--- config.mk ---
export PLATFORM = ihp-sg13g2
export DESIGN_NAME = buzzer_arbiter
export DESIGN_NICKNAME = d
export VERILOG_FILES = /design/src/rtl/tamagotchi_pkg.sv /design/src/rtl/buzzer_arbiter_ms_tick_gen.sv /design/src/rtl/buzzer_arbiter.sv
export SDC_FILE = /design/constraint.sdc
export NUM_CORES = 1
export LEC_CHECK = 0
export BUFFER_PORTS_ARGS = -buffer_cell sg13g2_buf_2
export CAP_MARGIN = 0
export CORE_ASPECT_RATIO = 0.5
export CORE_UTILIZATION = 35
export DETAILED_ROUTE_END_ITERATION = 12
export PLACE_DENSITY = 0.53
export SKIP_LAST_GASP = 1
export SLEW_MARGIN = 20
export SYNTH_ARGS = -nofsm -noshare
export SYNTH_HDL_FRONTEND = slang
export SYNTH_SLANG_ARGS = --single-unit
--- constraint.sdc ---
create_clock -name clk -period 1.6 [get_ports clk]
set_input_delay 0.16 -clock clk [delete_from_list [all_inputs] [get_ports clk]]
set_output_delay 0.16 -clock clk [all_outputs]
set_load 0.05 [all_outputs]
--- src/rtl/tamagotchi_pkg.sv ---
// Shared definitions for the buzzer arbiter: source indices, per-source beep
// patterns, tone half-periods and the arbiter FSM encoding.
package tamagotchi_pkg;

  localparam int NUM_SRC = 4;

  typedef enum logic [1:0] {
    SRC_MIC      = 2'd0,
    SRC_FEED     = 2'd1,
    SRC_LOW_STAT = 2'd2,
    SRC_TEST     = 2'd3
  } src_t;

  typedef enum logic [1:0] {
    ST_IDLE     = 2'd0,
    ST_BEEP_ON  = 2'd1,
    ST_BEEP_OFF = 2'd2,
    ST_GUARD    = 2'd3
  } state_t;

  // Element [i] belongs to source i.
  localparam logic [NUM_SRC-1:0][2:0]  BEEP_COUNT = {3'd4, 3'd1, 3'd2, 3'd3};
  localparam logic [NUM_SRC-1:0][15:0] TONE_HALF_DEFAULT =
    {16'd12500, 16'd37500, 16'd50000, 16'd25000};

  function automatic src_t lowest_pending(input logic [NUM_SRC-1:0] p);
    src_t r;
    r = SRC_MIC;
    for (int i = NUM_SRC - 1; i >= 0; i--) begin
      if (p[i]) r = src_t'(2'(i));
    end
    return r;
  endfunction

  function automatic logic [NUM_SRC-1:0] src_onehot(input src_t s);
    return 4'b0001 << s;
  endfunction

endpackage

--- src/rtl/buzzer_arbiter_ms_tick_gen.sv ---
// 1 ms prescaler: one-cycle tick every DIV clocks; clear restarts the count
// so that a tick period always begins at a state entry.
module ms_tick_gen #(
  parameter int DIV = 50000
) (
  input  logic clk,
  input  logic reset_n,
  input  logic clear,
  output logic tick
);

  localparam int W = (DIV > 1) ? $clog2(DIV) : 1;

  logic [W-1:0] cnt_q;

  // Tick must not depend on clear: clear is derived from tick via the FSM.
  assign tick = (cnt_q == W'(DIV - 1));

  always_ff @(posedge clk or negedge reset_n) begin
    if (!reset_n) begin
      cnt_q <= '0;
    end else if (clear || tick) begin
      cnt_q <= '0;
    end else begin
      cnt_q <= cnt_q + W'(1);
    end
  end

endmodule

--- src/rtl/buzzer_arbiter.sv ---
// Arbitrates four alert sources onto one piezo: fixed-priority grant, per-source
// beep count and tone, source 0 preempts active patterns, guard gap after each.
module buzzer_arbiter
  import tamagotchi_pkg::*;
#(
  parameter int MS_DIV   = 50000,
  parameter int ON_MS    = 100,
  parameter int OFF_MS   = 100,
  parameter int GUARD_MS = 200,
  parameter logic [NUM_SRC-1:0][15:0] TONE_HALF = TONE_HALF_DEFAULT
) (
  input  logic               clk,
  input  logic               reset_n,
  input  logic [NUM_SRC-1:0] req,
  input  logic               mute,
  output logic               buzzer,
  output logic [NUM_SRC-1:0] grant,
  output logic               busy,
  output logic [NUM_SRC-1:0] done,
  output state_t             dbg_state
);

  state_t             state_q, state_d;
  src_t               src_q, src_d;
  logic [NUM_SRC-1:0] pending_q, done_q;
  logic [2:0]         beep_cnt_q;
  logic [15:0]        ms_cnt_q, ms_lim, tone_cnt_q;
  logic               tone_q, tick, clear, entry, ms_done;
  logic               preempt, load_beeps, next_beep, complete;

  ms_tick_gen #(.DIV(MS_DIV)) u_ms_tick (
    .clk     (clk),
    .reset_n (reset_n),
    .clear   (clear),
    .tick    (tick)
  );

  always_comb begin
    case (state_q)
      ST_BEEP_ON:  ms_lim = 16'(ON_MS - 1);
      ST_BEEP_OFF: ms_lim = 16'(OFF_MS - 1);
      default:     ms_lim = 16'(GUARD_MS - 1);
    endcase
  end

  assign ms_done = tick && (ms_cnt_q == ms_lim);

  always_comb begin
    state_d    = state_q;
    src_d      = src_q;
    preempt    = 1'b0;
    load_beeps = 1'b0;
    next_beep  = 1'b0;
    complete   = 1'b0;
    case (state_q)
      ST_IDLE: begin
        if (|pending_q) begin
          state_d    = ST_BEEP_ON;
          src_d      = lowest_pending(pending_q);
          load_beeps = 1'b1;
        end
      end
      ST_BEEP_ON, ST_BEEP_OFF: begin
        // The aborted source keeps its pending bit and restarts from beep one.
        if (pending_q[SRC_MIC] && (src_q != SRC_MIC)) begin
          preempt    = 1'b1;
          state_d    = ST_BEEP_ON;
          src_d      = SRC_MIC;
          load_beeps = 1'b1;
        end else if (ms_done) begin
          if (state_q == ST_BEEP_ON) begin
            state_d = ST_BEEP_OFF;
          end else if (beep_cnt_q == 3'd0) begin
            state_d  = ST_GUARD;
            complete = 1'b1;
          end else begin
            state_d   = ST_BEEP_ON;
            next_beep = 1'b1;
          end
        end
      end
      ST_GUARD: begin
        if (ms_done) state_d = ST_IDLE;
      end
      default: state_d = ST_IDLE;
    endcase
  end

  assign entry = (state_d != state_q) || preempt;
  assign clear = entry || (state_q == ST_IDLE);

  always_ff @(posedge clk or negedge reset_n) begin
    if (!reset_n) begin
      state_q    <= ST_IDLE;
      src_q      <= SRC_MIC;
      pending_q  <= '0;
      done_q     <= '0;
      beep_cnt_q <= 3'd0;
      ms_cnt_q   <= 16'd0;
      tone_cnt_q <= 16'd0;
      tone_q     <= 1'b0;
    end else begin
      state_q <= state_d;
      src_q   <= src_d;
      // Clearing wins over a same-cycle request from the finishing source.
      pending_q <= (pending_q | req) & ~(complete ? src_onehot(src_q) : '0);
      done_q    <= complete ? src_onehot(src_q) : '0;

      if (load_beeps) begin
        beep_cnt_q <= BEEP_COUNT[src_d] - 3'd1;
      end else if (next_beep) begin
        beep_cnt_q <= beep_cnt_q - 3'd1;
      end

      if (clear) begin
        ms_cnt_q <= 16'd0;
      end else if (tick) begin
        ms_cnt_q <= ms_cnt_q + 16'd1;
      end

      if ((state_q == ST_BEEP_ON) && !entry) begin
        if (tone_cnt_q == TONE_HALF[src_q] - 16'd1) begin
          tone_cnt_q <= 16'd0;
          tone_q     <= ~tone_q;
        end else begin
          tone_cnt_q <= tone_cnt_q + 16'd1;
        end
      end else begin
        tone_cnt_q <= 16'd0;
        tone_q     <= 1'b0;
      end
    end
  end

  // Mute only gates the pin; the tone generator keeps running.
  assign buzzer    = tone_q & ~mute;
  assign grant     = ((state_q == ST_BEEP_ON) || (state_q == ST_BEEP_OFF)) ?
                     src_onehot(src_q) : '0;
  assign busy      = (state_q != ST_IDLE);
  assign done      = done_q;
  assign dbg_state = state_q;

endmodule

==> flow_summary.ini, run 1 <==
[run_status]
outcome = finished with violations
violations = fanout limit

[global_routing]
antenna_found_initial = 0
grt_pass1_vias = 2697
grt_overflow = 0
grt_max_degree = 17
grt_pass1_wl_mm = 16.23
grt_use_total_pct = 5.124

[timing]
slew_violations = 0
worstMarginPinSlew_ns = 0.3486
fin_skew_ns = 0.01167
relSlewSlack_pct = 86.10
period_share_pct = 91.08
max_clock_freq_mhz = 686.2
fin_crit_ns = 1.457
drv_fanout = 1
setup_viol = 0
hold_viol_final = 0

[floorplan]
tap_cells = 0
rows = 24
ioPinCount = 19
die_h_um = 128.2
dieArea_um2 = 28370
core_um2 = 16850
die_x_um = 221.3
initial_core_util_pct = 36.06

[synthesis]
syn-cell-area_um2 = 6076
ys_ff_latch = 64
syn_inst = 356
synth_top_flop_cell = dfrbpq_1
avgSynthCellArea_um2 = 17.07
synth-seq-area-share_pct = 51.60
ys.warnings.count = 1
synth_cell_types = 32
synth_fp_nets = 363

[pwr]
ir_drop_mv = 6.754
p_leak_nw = 648.5
internal_power_mw = 4.032
combPwrFrac_pct = 7.1
p_clk_share_pct = 42.1
p_seq_share_pct = 50.8
cellPowerDensity_nw_per_um2 = 683.4
p_sw_mw = 0.8343
power_mw = 4.867
sw_frac_of_total_pct = 17.14

[min_path]
hp-class = in2reg
min_path_cells = 3
hold_start = req[3]
min_to = pending_q[3]$_DFF_PN0_

[drt]
wl_mm = 9.846
top_layer_used = Metal5
via_per_inst = 6.261
drt_drc_violations_left = 0
dr_wl_metal4_um = 224
vias = 2592
antenna_left = 0
wl_metal2_mm = 5.288
drt_iter0_drc = 223
drt-pass1-iter-count = 5
wl_per_cell_um = 23.78
route.metal3.wl_mm = 4.323

[worst_setup_path]
worstPathRequired_ns = 1.78
r2r_start = src_q[1]$_DFF_PN0_
timing.rr.end = tone_cnt_q[7]$_DFF_PN0_
reg2reg_slack_ns = 0.14
worst-path-max-fanout = 8
cp-end-kind = flip-flop
arrival_ns = 1.64
critical_path_class = reg2reg
r2r_cells = 7
worst_setup_path_start_kind = flip-flop

[placed_design]
dp_hpwl_mm = 7.362
gp_congestion = 0.4380
dpl_cell_area_um2 = 6358
placedCellCount = 396
portBuffers = 18

[clock_network]
insertion_delay_ns = 0.30
cts_made_buffers = 17
cts_max_path_buffers = 2
root_buffer = buf_8
path_clk_slew_ns = 0.03
clock_sinks = 64
cts_tree = done
cts_resized = 0
cts_max_level = 4

[finish]
layout.nets = 423
finalNonFillerCells = 414
design_area_um2 = 7122
drive_gt1_share_pct = 13.53
syn_to_final_growth_pct = 17.20
diodes = 0

[job]
timing.max_cap.violations = 0
[stage by stage]
| stage | worst slack [ns] | TNS, ns | util (%) | hold slack [ns] |
|---|---|---|---|---|
| final | 0.1427 | 0 | 42.26 | 0.03733 |
| after global routing | -0.01486 | -0.04715 | 42.26 | 0.004933 |
| after CTS | 0.08583 | 0 | 42.17 | 0.02028 |
| after global placement | 0.1399 | 0 | 37.73 | 0.2758 |
| after detailed placement | 0.09133 | 0 | 37.73 | 0.2776 |
| after floorplan | 0.02729 | 0 | - | 0.2570 |
[what timing repair did]
item,4_1_cts,5_1_grt
hold buffers,0,0
endpoints found under the setup margin,0,20
setup buffers,0,1
[worst max-delay path, cell delays in order, from the launching register on]
cell      delay, ns
dfrbpq_1       0.26
nand2b_1       0.22
nor4_1         0.17
a221oi_1       0.09
nor4_1         0.25
or3_2          0.21
buf_8          0.11
nor2_1         0.04
[metal layers]
layer | track usage [%] | up-vias
Metal5 | 0 | -
Metal4 | 0 | 2
Metal3 | 8.092 | 43
Metal2 | 12.99 | 1184
Metal1 | - | 1363
[sequential cells by signal, indices dropped and copies added, names as in the netlist]
| name | flops |
|---|---|
| beep_cnt_q | 3 |
| src_q | 2 |
| done | 4 |
| tone_q | 1 |
| pending_q | 4 |
| dbg_state | 2 |
| u_ms_tick.cnt_q | 16 |
| ms_cnt_q | 16 |
| tone_cnt_q | 16 |
[placed cells by master, fill, tap and decap left out, types with 2 or more instances in the layout]
cell,synthesis,routed
buf_2,0,20
nand2b_1,7,7
nor3_1,12,12
and4_1,3,3
and3_1,5,5
nand3b_1,4,4
a22oi_1,2,2
buf_8,2,3
and2_1,8,8
nor2b_1,4,4
nand2_1,24,24
a221oi_1,2,2
nor4_2,3,3
xor2_1,27,27
nor2_2,10,10
a21oi_1,8,8
nand3_1,17,17
or4_1,2,2
dfrbpq_1,64,64
xnor2_1,22,22
buf_1,6,28
inv_1,19,19
nor4_1,8,8
nor2_1,65,65
buf_16,1,16
o21ai_1,7,7
a21o_1,2,2
nand4_1,17,17
[Yosys cell counts (3+ instances only)]
| cell type | count | share of area [%] |
|---|---|---|
| nor4_1 | 8 | 1.4 |
| and3_1 | 5 | 1.0 |
| nand3_1 | 17 | 2.5 |
| nand2_1 | 24 | 2.9 |
| nor4_2 | 3 | 1.1 |
| buf_1 | 6 | 0.72 |
| xor2_1 | 27 | 6.4 |
| inv_1 | 19 | 1.7 |
| nand3b_1 | 4 | 0.84 |
| dfrbpq_1 | 64 | 52 |
| and4_1 | 3 | 0.72 |
| nor3_1 | 12 | 1.8 |
| xnor2_1 | 22 | 5.3 |
| nor2_1 | 65 | 7.8 |
| nor2b_1 | 4 | 0.60 |
| nand4_1 | 17 | 3.0 |
| o21ai_1 | 7 | 1.0 |
| a21oi_1 | 8 | 1.2 |
| nand2b_1 | 7 | 1.0 |
| nor2_2 | 10 | 1.8 |
| and2_1 | 8 | 1.2 |
[worst max path at each step]
| stage | start | cells past startpoint | to | slack (ns) |
|---|---|---|---|---|
| final | src_q[1]$_DFF_PN0_ | 7 | tone_cnt_q[7]$_DFF_PN0_ | 0.14 |
| after global routing | u_ms_tick.cnt_q[4]$_DFF_PN0_ | 8 | tone_cnt_q[1]$_DFF_PN0_ | -0.01 |
| after CTS | u_ms_tick.cnt_q[4]$_DFF_PN0_ | 6 | ms_cnt_q[15]$_DFFE_PN0P_ | 0.09 |
| after detailed placement | u_ms_tick.cnt_q[4]$_DFF_PN0_ | 7 | pending_q[1]$_DFF_PN0_ | 0.09 |
| after global placement | src_q[1]$_DFF_PN0_ | 7 | tone_cnt_q[5]$_DFF_PN0_ | 0.14 |
| after floorplan | dbg_state[1]$_DFF_PN0_ | 9 | ms_cnt_q[8]$_DFFE_PN0P_ | 0.03 |
[logic make-up (layout without fill, tap and decap cells)]
group / after synthesis / in the layout / synth area share, %
AND/OR/NAND/NOR: 192 / 192 / 28.79
flip-flops: 64 / 64 / 51.60
XOR/XNOR: 49 / 49 / 11.71
buffers and inverters: 29 / 87 / 4.180
AO/OA/AOI/OAI: 22 / 22 / 3.731
[final cells by class]
class                      instances  area (um2)
inverter                          19       103.4
sequential                        64        3135
timing repair buffer              51       446.3
clock buffer                      17       749.3
multi-input combinational        263        2687
fill                            1023        9731
[power groups by stage]
stage | sequential [mW] | clock, mW | combinational, mW
final | 2.47 | 2.05 | 0.345
after global routing | 2.49 | 2.16 | 0.390
after CTS | 2.48 | 2.08 | 0.349
after detailed placement | 2.49 | 0 | 0.345
after global placement | 2.49 | 0 | 0.343
after floorplan | 2.47 | 0 | 0.273
Power figures use the tool's default switching activity.
==> run 2, diff against run 1 <==
--- a/config.mk
+++ b/config.mk
@@ -10,7 +10,7 @@
 export CORE_ASPECT_RATIO = 0.5
 export CORE_UTILIZATION = 35
 export DETAILED_ROUTE_END_ITERATION = 12
-export PLACE_DENSITY = 0.53
+export PLACE_DENSITY = 0.51
 export SKIP_LAST_GASP = 1
 export SLEW_MARGIN = 20
 export SYNTH_ARGS = -nofsm -noshare
==> constraint.sdc (replaced) <==
create_clock -name clk -period 1.4 [get_ports clk]
set_input_delay 0.14 -clock clk [delete_from_list [all_inputs] [get_ports clk]]
set_output_delay 0.14 -clock clk [all_outputs]
set_load 0.05 [all_outputs]
==> run 2 against run 1 <==
Net effect:
- the flow still finishes with violations (fanout limit)
- register-to-register slack worse by 0.05 ns
- wire length is 1.4% higher
- sequential power is 14% higher
- final area is 5.4% higher
- die area stayed put
- flip-flop and latch count stayed put
- sequential share of layout area is 2.1 points lower
- clock skew is 0.0012 ns higher
- clock power is 21% higher
- non-clock buffer count is 23 higher
- critical endpoint is now ms_cnt_q[7]$_DFFE_PN0P_
- largest power group unchanged
==> flow_summary.ini, run 2 (synthesized netlist as in run 1, its figures left out) <==
[global_routing]
grt_use_total_pct = 5.138
grt_overflow = 0
grt_max_degree = 17
grt_pass1_wl_mm = 16.55
antenna_found_initial = 0
grt_pass1_vias = 2797

[worst_setup_path]
cp_slowest_stage_delay_ns = 0.24
cp_top_family = simple AND/OR/NAND/NOR gates
critical_path_buf_inv_count = 1
crit_chain = and4_2, nand2_2, nor4_2, buf_4, nand4_1, xor2_1, nor2_2
reg2reg_slack_ns = 0.09
critical_path_class = reg2reg
worstPathRequired_ns = 1.58
worst_setup_path_start_kind = flip-flop
r2r_cells = 7
timing.rr.end = ms_cnt_q[7]$_DFFE_PN0P_
arrival_ns = 1.48
worst-path-max-fanout = 8
cp_slowest_cell = and4_2
cp-end-kind = flip-flop
r2r_start = u_ms_tick.cnt_q[3]$_DFF_PN0_

[timing]
period_share_pct = 93.27
setup_slack_ns = 0.09417
fin_skew_ns = 0.01283
hold_viol_final = 0
worstMarginPinSlew_ns = 0.3106
fin_crit_ns = 1.306
fin_setup_tns_ns = 0
relSlewSlack_pct = 87.61
drv_fanout = 1
rsz0062_at_grt = false
max_clock_freq_mhz = 765.8
slew_violations = 0
setup_viol = 0

[pwr]
cellPowerDensity_nw_per_um2 = 769.4
power_mw = 5.777
combPwrFrac_pct = 8.2
ir_drop_mv = 17.18
p_leak_nw = 625.2
internal_power_mw = 4.761
sw_frac_of_total_pct = 17.56
p_sw_mw = 1.014
p_clk_share_pct = 43.1
p_seq_share_pct = 48.7

[drt]
vias = 2633
drt_iter0_drc = 93
antenna_left = 0
drt_drc_violations_left = 0
wl_per_cell_um = 22.20
wl_mm = 9.988
via_per_inst = 5.851
drt-pass1-iter-count = 4

[finish]
layout.nets = 446
multi_input_area_um2 = 2763
syn_to_final_growth_pct = 23.56
reg_top3 = ms_cnt_q (16), tone_cnt_q (16), u_ms_tick.cnt_q (16)
final_util_pct = 44.55
diodes = 0
mostFrequentLayoutCell = dfrbpq_1
layout_common_cells = dfrbpq_1, buf_1, nor2_1
drive_gt1_share_pct = 19.56
fillers = 1027
regArea_um2 = 3146

[placed_design]
gp_congestion = 0.4421
pre_cts_ws_ns = 0.02950
portBuffers = 18
dp_hpwl_mm = 7.537

[floorplan]
ioPinCount = 19
rows = 24
die_x_um = 221.3
die_h_um = 128.2
tap_cells = 0
initial_core_util_pct = 36.06
dieArea_um2 = 28370
core_um2 = 16850

[clock_network]
cts_hold_buffers = 0
cts_max_level = 4
root_buffer = buf_8
cts_tree = done
cts_max_path_buffers = 2
clock_sinks = 64
cts_made_buffers = 17
path_clk_slew_ns = 0.03
insertion_delay_ns = 0.30

[run_status]
outcome = finished with violations
violations = fanout limit

[min_path]
hold_start = req[3]
min_path_cells = 3
min_to = pending_q[3]$_DFF_PN0_
hp-class = in2reg

[job]
timing.max_cap.violations = 0
run 2: changes by cell type in the layout (fill, tap and decap cells not counted), sizes merged:
cell	previous run	this run
buf	68	104
run 2: routing by layer:
metal	wire [um]	up-vias	GRT usage (%)
Metal1	-	1430	-
Metal2	5344	1159	12.72
Metal3	4431	44	8.349
Metal4	212	0	0
Metal5	0	-	0
run 2: tightest hold or removal path: stages:
cell and delay (ns):
buf_2 0.06, nor2_1 0.05, a21oi_1 0.03
run 2: worst max path at each step:
stage | startpoint | endpoint | cells after the start
2_1_floorplan | u_ms_tick.cnt_q[13]$_DFF_PN0_ | ms_cnt_q[8]$_DFFE_PN0P_ | 8
3_3_place_gp | tone_cnt_q[2]$_DFF_PN0_ | tone_cnt_q[14]$_DFF_PN0_ | 6
3_5_place_dp | u_ms_tick.cnt_q[2]$_DFF_PN0_ | u_ms_tick.cnt_q[7]$_DFF_PN0_ | 7
4_1_cts | u_ms_tick.cnt_q[2]$_DFF_PN0_ | pending_q[1]$_DFF_PN0_ | 7
5_1_grt | src_q[1]$_DFF_PN0_ | tone_cnt_q[6]$_DFF_PN0_ | 8
6_report | u_ms_tick.cnt_q[3]$_DFF_PN0_ | ms_cnt_q[7]$_DFFE_PN0P_ | 7
run 2: area by class of cell:
| cell class | count | share of cell area [%] |
|---|---|---|
| Clock buffer | 30 | 11.24 |
| Timing Repair Buffer | 74 | 8.676 |
| Sequential cell | 64 | 41.90 |
| Multi-Input combinational cell | 263 | 36.81 |
| Inverter | 19 | 1.377 |
run 2: power by group through the flow:
| stage | Clock, mW | Combinational (mW) | Sequential (mW) |
|---|---|---|---|
| 6_report | 2.49 | 0.473 | 2.81 |
| 3_3_place_gp | 0 | 0.458 | 2.82 |
| 5_1_grt | 2.63 | 0.532 | 2.83 |
| 2_1_floorplan | 0 | 0.331 | 2.82 |
| 4_1_cts | 2.53 | 0.476 | 2.81 |
| 3_5_place_dp | 0 | 0.469 | 2.83 |
run 2: what timing repair did:
action / CTS / global route
setup endpoints to repair: 0 / 49
resized for setup: 0 / 15
setup buffers: 0 / 3
run 2: through the flow:
stage	cell area, um2	hold WS (ns)	cells
after detailed placement	6588	0.2747	417
after CTS	7432	0.005194	447
after floorplan	6120	0.2370	356
after global routing	7508	0.004334	450
after global placement	6588	0.2783	417
final	7508	0.01213	450
==> run 3, diff against run 2 <==
--- a/config.mk
+++ b/config.mk
@@ -11,6 +11,7 @@
 export CORE_UTILIZATION = 35
 export DETAILED_ROUTE_END_ITERATION = 12
 export PLACE_DENSITY = 0.51
+export SETUP_SLACK_MARGIN = 0.2
 export SKIP_LAST_GASP = 1
 export SLEW_MARGIN = 20
 export SYNTH_ARGS = -nofsm -noshare
==> run 3 against run 2 <==
Net effect:
- the flow still finishes with violations (fanout limit)
- first-iteration DRC count grew 76%
- sequential share of layout area shrank 3.7 points
- wire length increased by 8.9%
- final cell count is 9.3% higher
- utilization grew 4.5 points
- via count increased by 7.2%
- combinational power rose by 30%
- sequential power about the same
- clock skew fell by 0.0077 ns
- critical path type unchanged
- critical endpoint is now ms_cnt_q[15]$_DFFE_PN0P_
- largest power group unchanged
- highest routed layer unchanged
==> flow_summary.ini, run 3 (synthesized netlist as in run 1, its figures left out) <==
[floorplan]
tap_cells = 0
core_um2 = 16850
rows = 24
dieArea_um2 = 28370
ioPinCount = 19
initial_core_util_pct = 36.06
die_h_um = 128.2
die_x_um = 221.3

[finish]
diodes = 0
mostFrequentLayoutCell = buf_1
layout.nets = 486
drive_gt1_share_pct = 31.91
syn_to_final_growth_pct = 36.01
reg_top3 = ms_cnt_q (16), tone_cnt_q (16), u_ms_tick.cnt_q (16)
layout_common_cells = buf_1, nor2_2, dfrbpq_1
final_util_pct = 49.04

[timing]
fin_crit_ns = 1.336
hold_ws_ns = 0.02852
hold_viol_final = 0
setup_viol = 0
rsz0062_at_grt = true
worstMarginPinSlew_ns = 0.2413
slew_violations = 0
period_share_pct = 95.41
fin_skew_ns = 0.005154
max_clock_freq_mhz = 748.7
drv_fanout = 1
fin_setup_tns_ns = 0
relSlewSlack_pct = 90.38

[global_routing]
grt_max_degree = 17
grt_pass1_wl_mm = 16.98
metal4_usage_pct = 0
antenna_found_initial = 0
grt_overflow = 0
grt_pass1_vias = 2811
grtUsagemetal3_pct = 8.214
grt_busiest_layer = Metal2
gr-usage-metal2_pct = 13.54
grt_use_total_pct = 5.278

[pwr]
p_leak_nw = 599.5
power_mw = 5.956
cellPowerDensity_nw_per_um2 = 720.6
ir_drop_mv = 22.30

[worst_setup_path]
worstPathRequired_ns = 1.58
cp-end-kind = flip-flop
critical_path_class = reg2reg
worst_setup_path_start_kind = flip-flop
arrival_ns = 1.51
worst-path-max-fanout = 8

[clock_network]
cts_tree = done
insertion_delay_ns = 0.29
path_clk_slew_ns = 0.03
root_buffer = buf_8
cts_max_path_buffers = 2
cts_made_buffers = 17
cts_max_level = 4
clock_sinks = 64

[drt]
wl_per_cell_um = 22.11
route.metal3.wl_mm = 4.468
wl_metal2_mm = 6.111
dr_wl_metal4_um = 297
antenna_left = 0
via_per_inst = 5.736
drt_iter0_drc = 164
drt-pass1-iter-count = 4
vias = 2822
wl_mm = 10.88
drt_drc_violations_left = 0

[run_status]
violations = fanout limit
outcome = finished with violations

[placed_design]
gp_congestion = 0.4355
dp_hpwl_mm = 7.652
portBuffers = 18

[min_path]
hp-class = in2reg

[job]
timing.max_cap.violations = 0
## run 3: final timing paths
path / from / endpoint / slack (ns) / cells after the start
min reg2reg: beep_cnt_q[2]$_DFFE_PN0P_ / beep_cnt_q[2]$_DFFE_PN0P_ / 0.29 / 1
min in group asynchronous: reset_n / done[1]$_DFF_PN0_ / 0.09 / 1
min: req[0] / pending_q[0]$_DFF_PN0_ / 0.03 / 3
max in group asynchronous: reset_n / ms_cnt_q[15]$_DFFE_PN0P_ / 0.86 / 3
max reg2reg: u_ms_tick.cnt_q[12]$_DFF_PN0_ / ms_cnt_q[15]$_DFFE_PN0P_ / 0.06 / 8
max: u_ms_tick.cnt_q[12]$_DFF_PN0_ / ms_cnt_q[15]$_DFFE_PN0P_ / 0.06 / 8
## run 3: metal layers
layer | vias up | share of wire [%]
Metal2 | 1260 | 56
Metal1 | 1506 | -
Metal5 | - | 0
Metal4 | 0 | 2.7
Metal3 | 56 | 41
## run 3: cell type report
cell class / instances / area, um2
Clock buffer: 32 / 858.2
Fill cell: 954 / 8588
Inverter: 19 / 105.2
Multi-Input combinational cell: 263 / 2959
Sequential cell: 64 / 3157
Timing Repair Buffer: 114 / 1185
## run 3: power breakdown
part           switching [mW]  internal [mW]
sequential             0.0955           2.73
clock                   0.691           1.83
combinational           0.291          0.326
total                    1.08           4.88
## run 3: metrics by stage
| step | worst slack (ns) | cells | cell area, um2 |
|---|---|---|---|
| floorplan | -0.08712 | 356 | 6211 |
| global placement | -0.004271 | 415 | 6615 |
| detailed placement | -0.03523 | 415 | 6615 |
| CTS | 0.04614 | 472 | 7847 |
| global route | -0.07264 | 492 | 8265 |
| finish | 0.06433 | 492 | 8265 |
## run 3: timing repair
action / CTS / global route
hold buffers: 2 / 0
endpoints found under the setup margin: 64 / 66
setup buffers: 23 / 20
hold endpoints to repair: 2 / 0
pin swaps: 36 / 27
gates resized for setup: 39 / 44
## run 3: critical path, cell delays in order (launching register included)
cell      delay [ns]
dfrbpq_2        0.18
nor4_2          0.13
nand4_1         0.13
buf_2           0.13
nor4_2          0.15
and2_2          0.16
a21o_2          0.18
buf_8           0.12
nor2_2          0.03
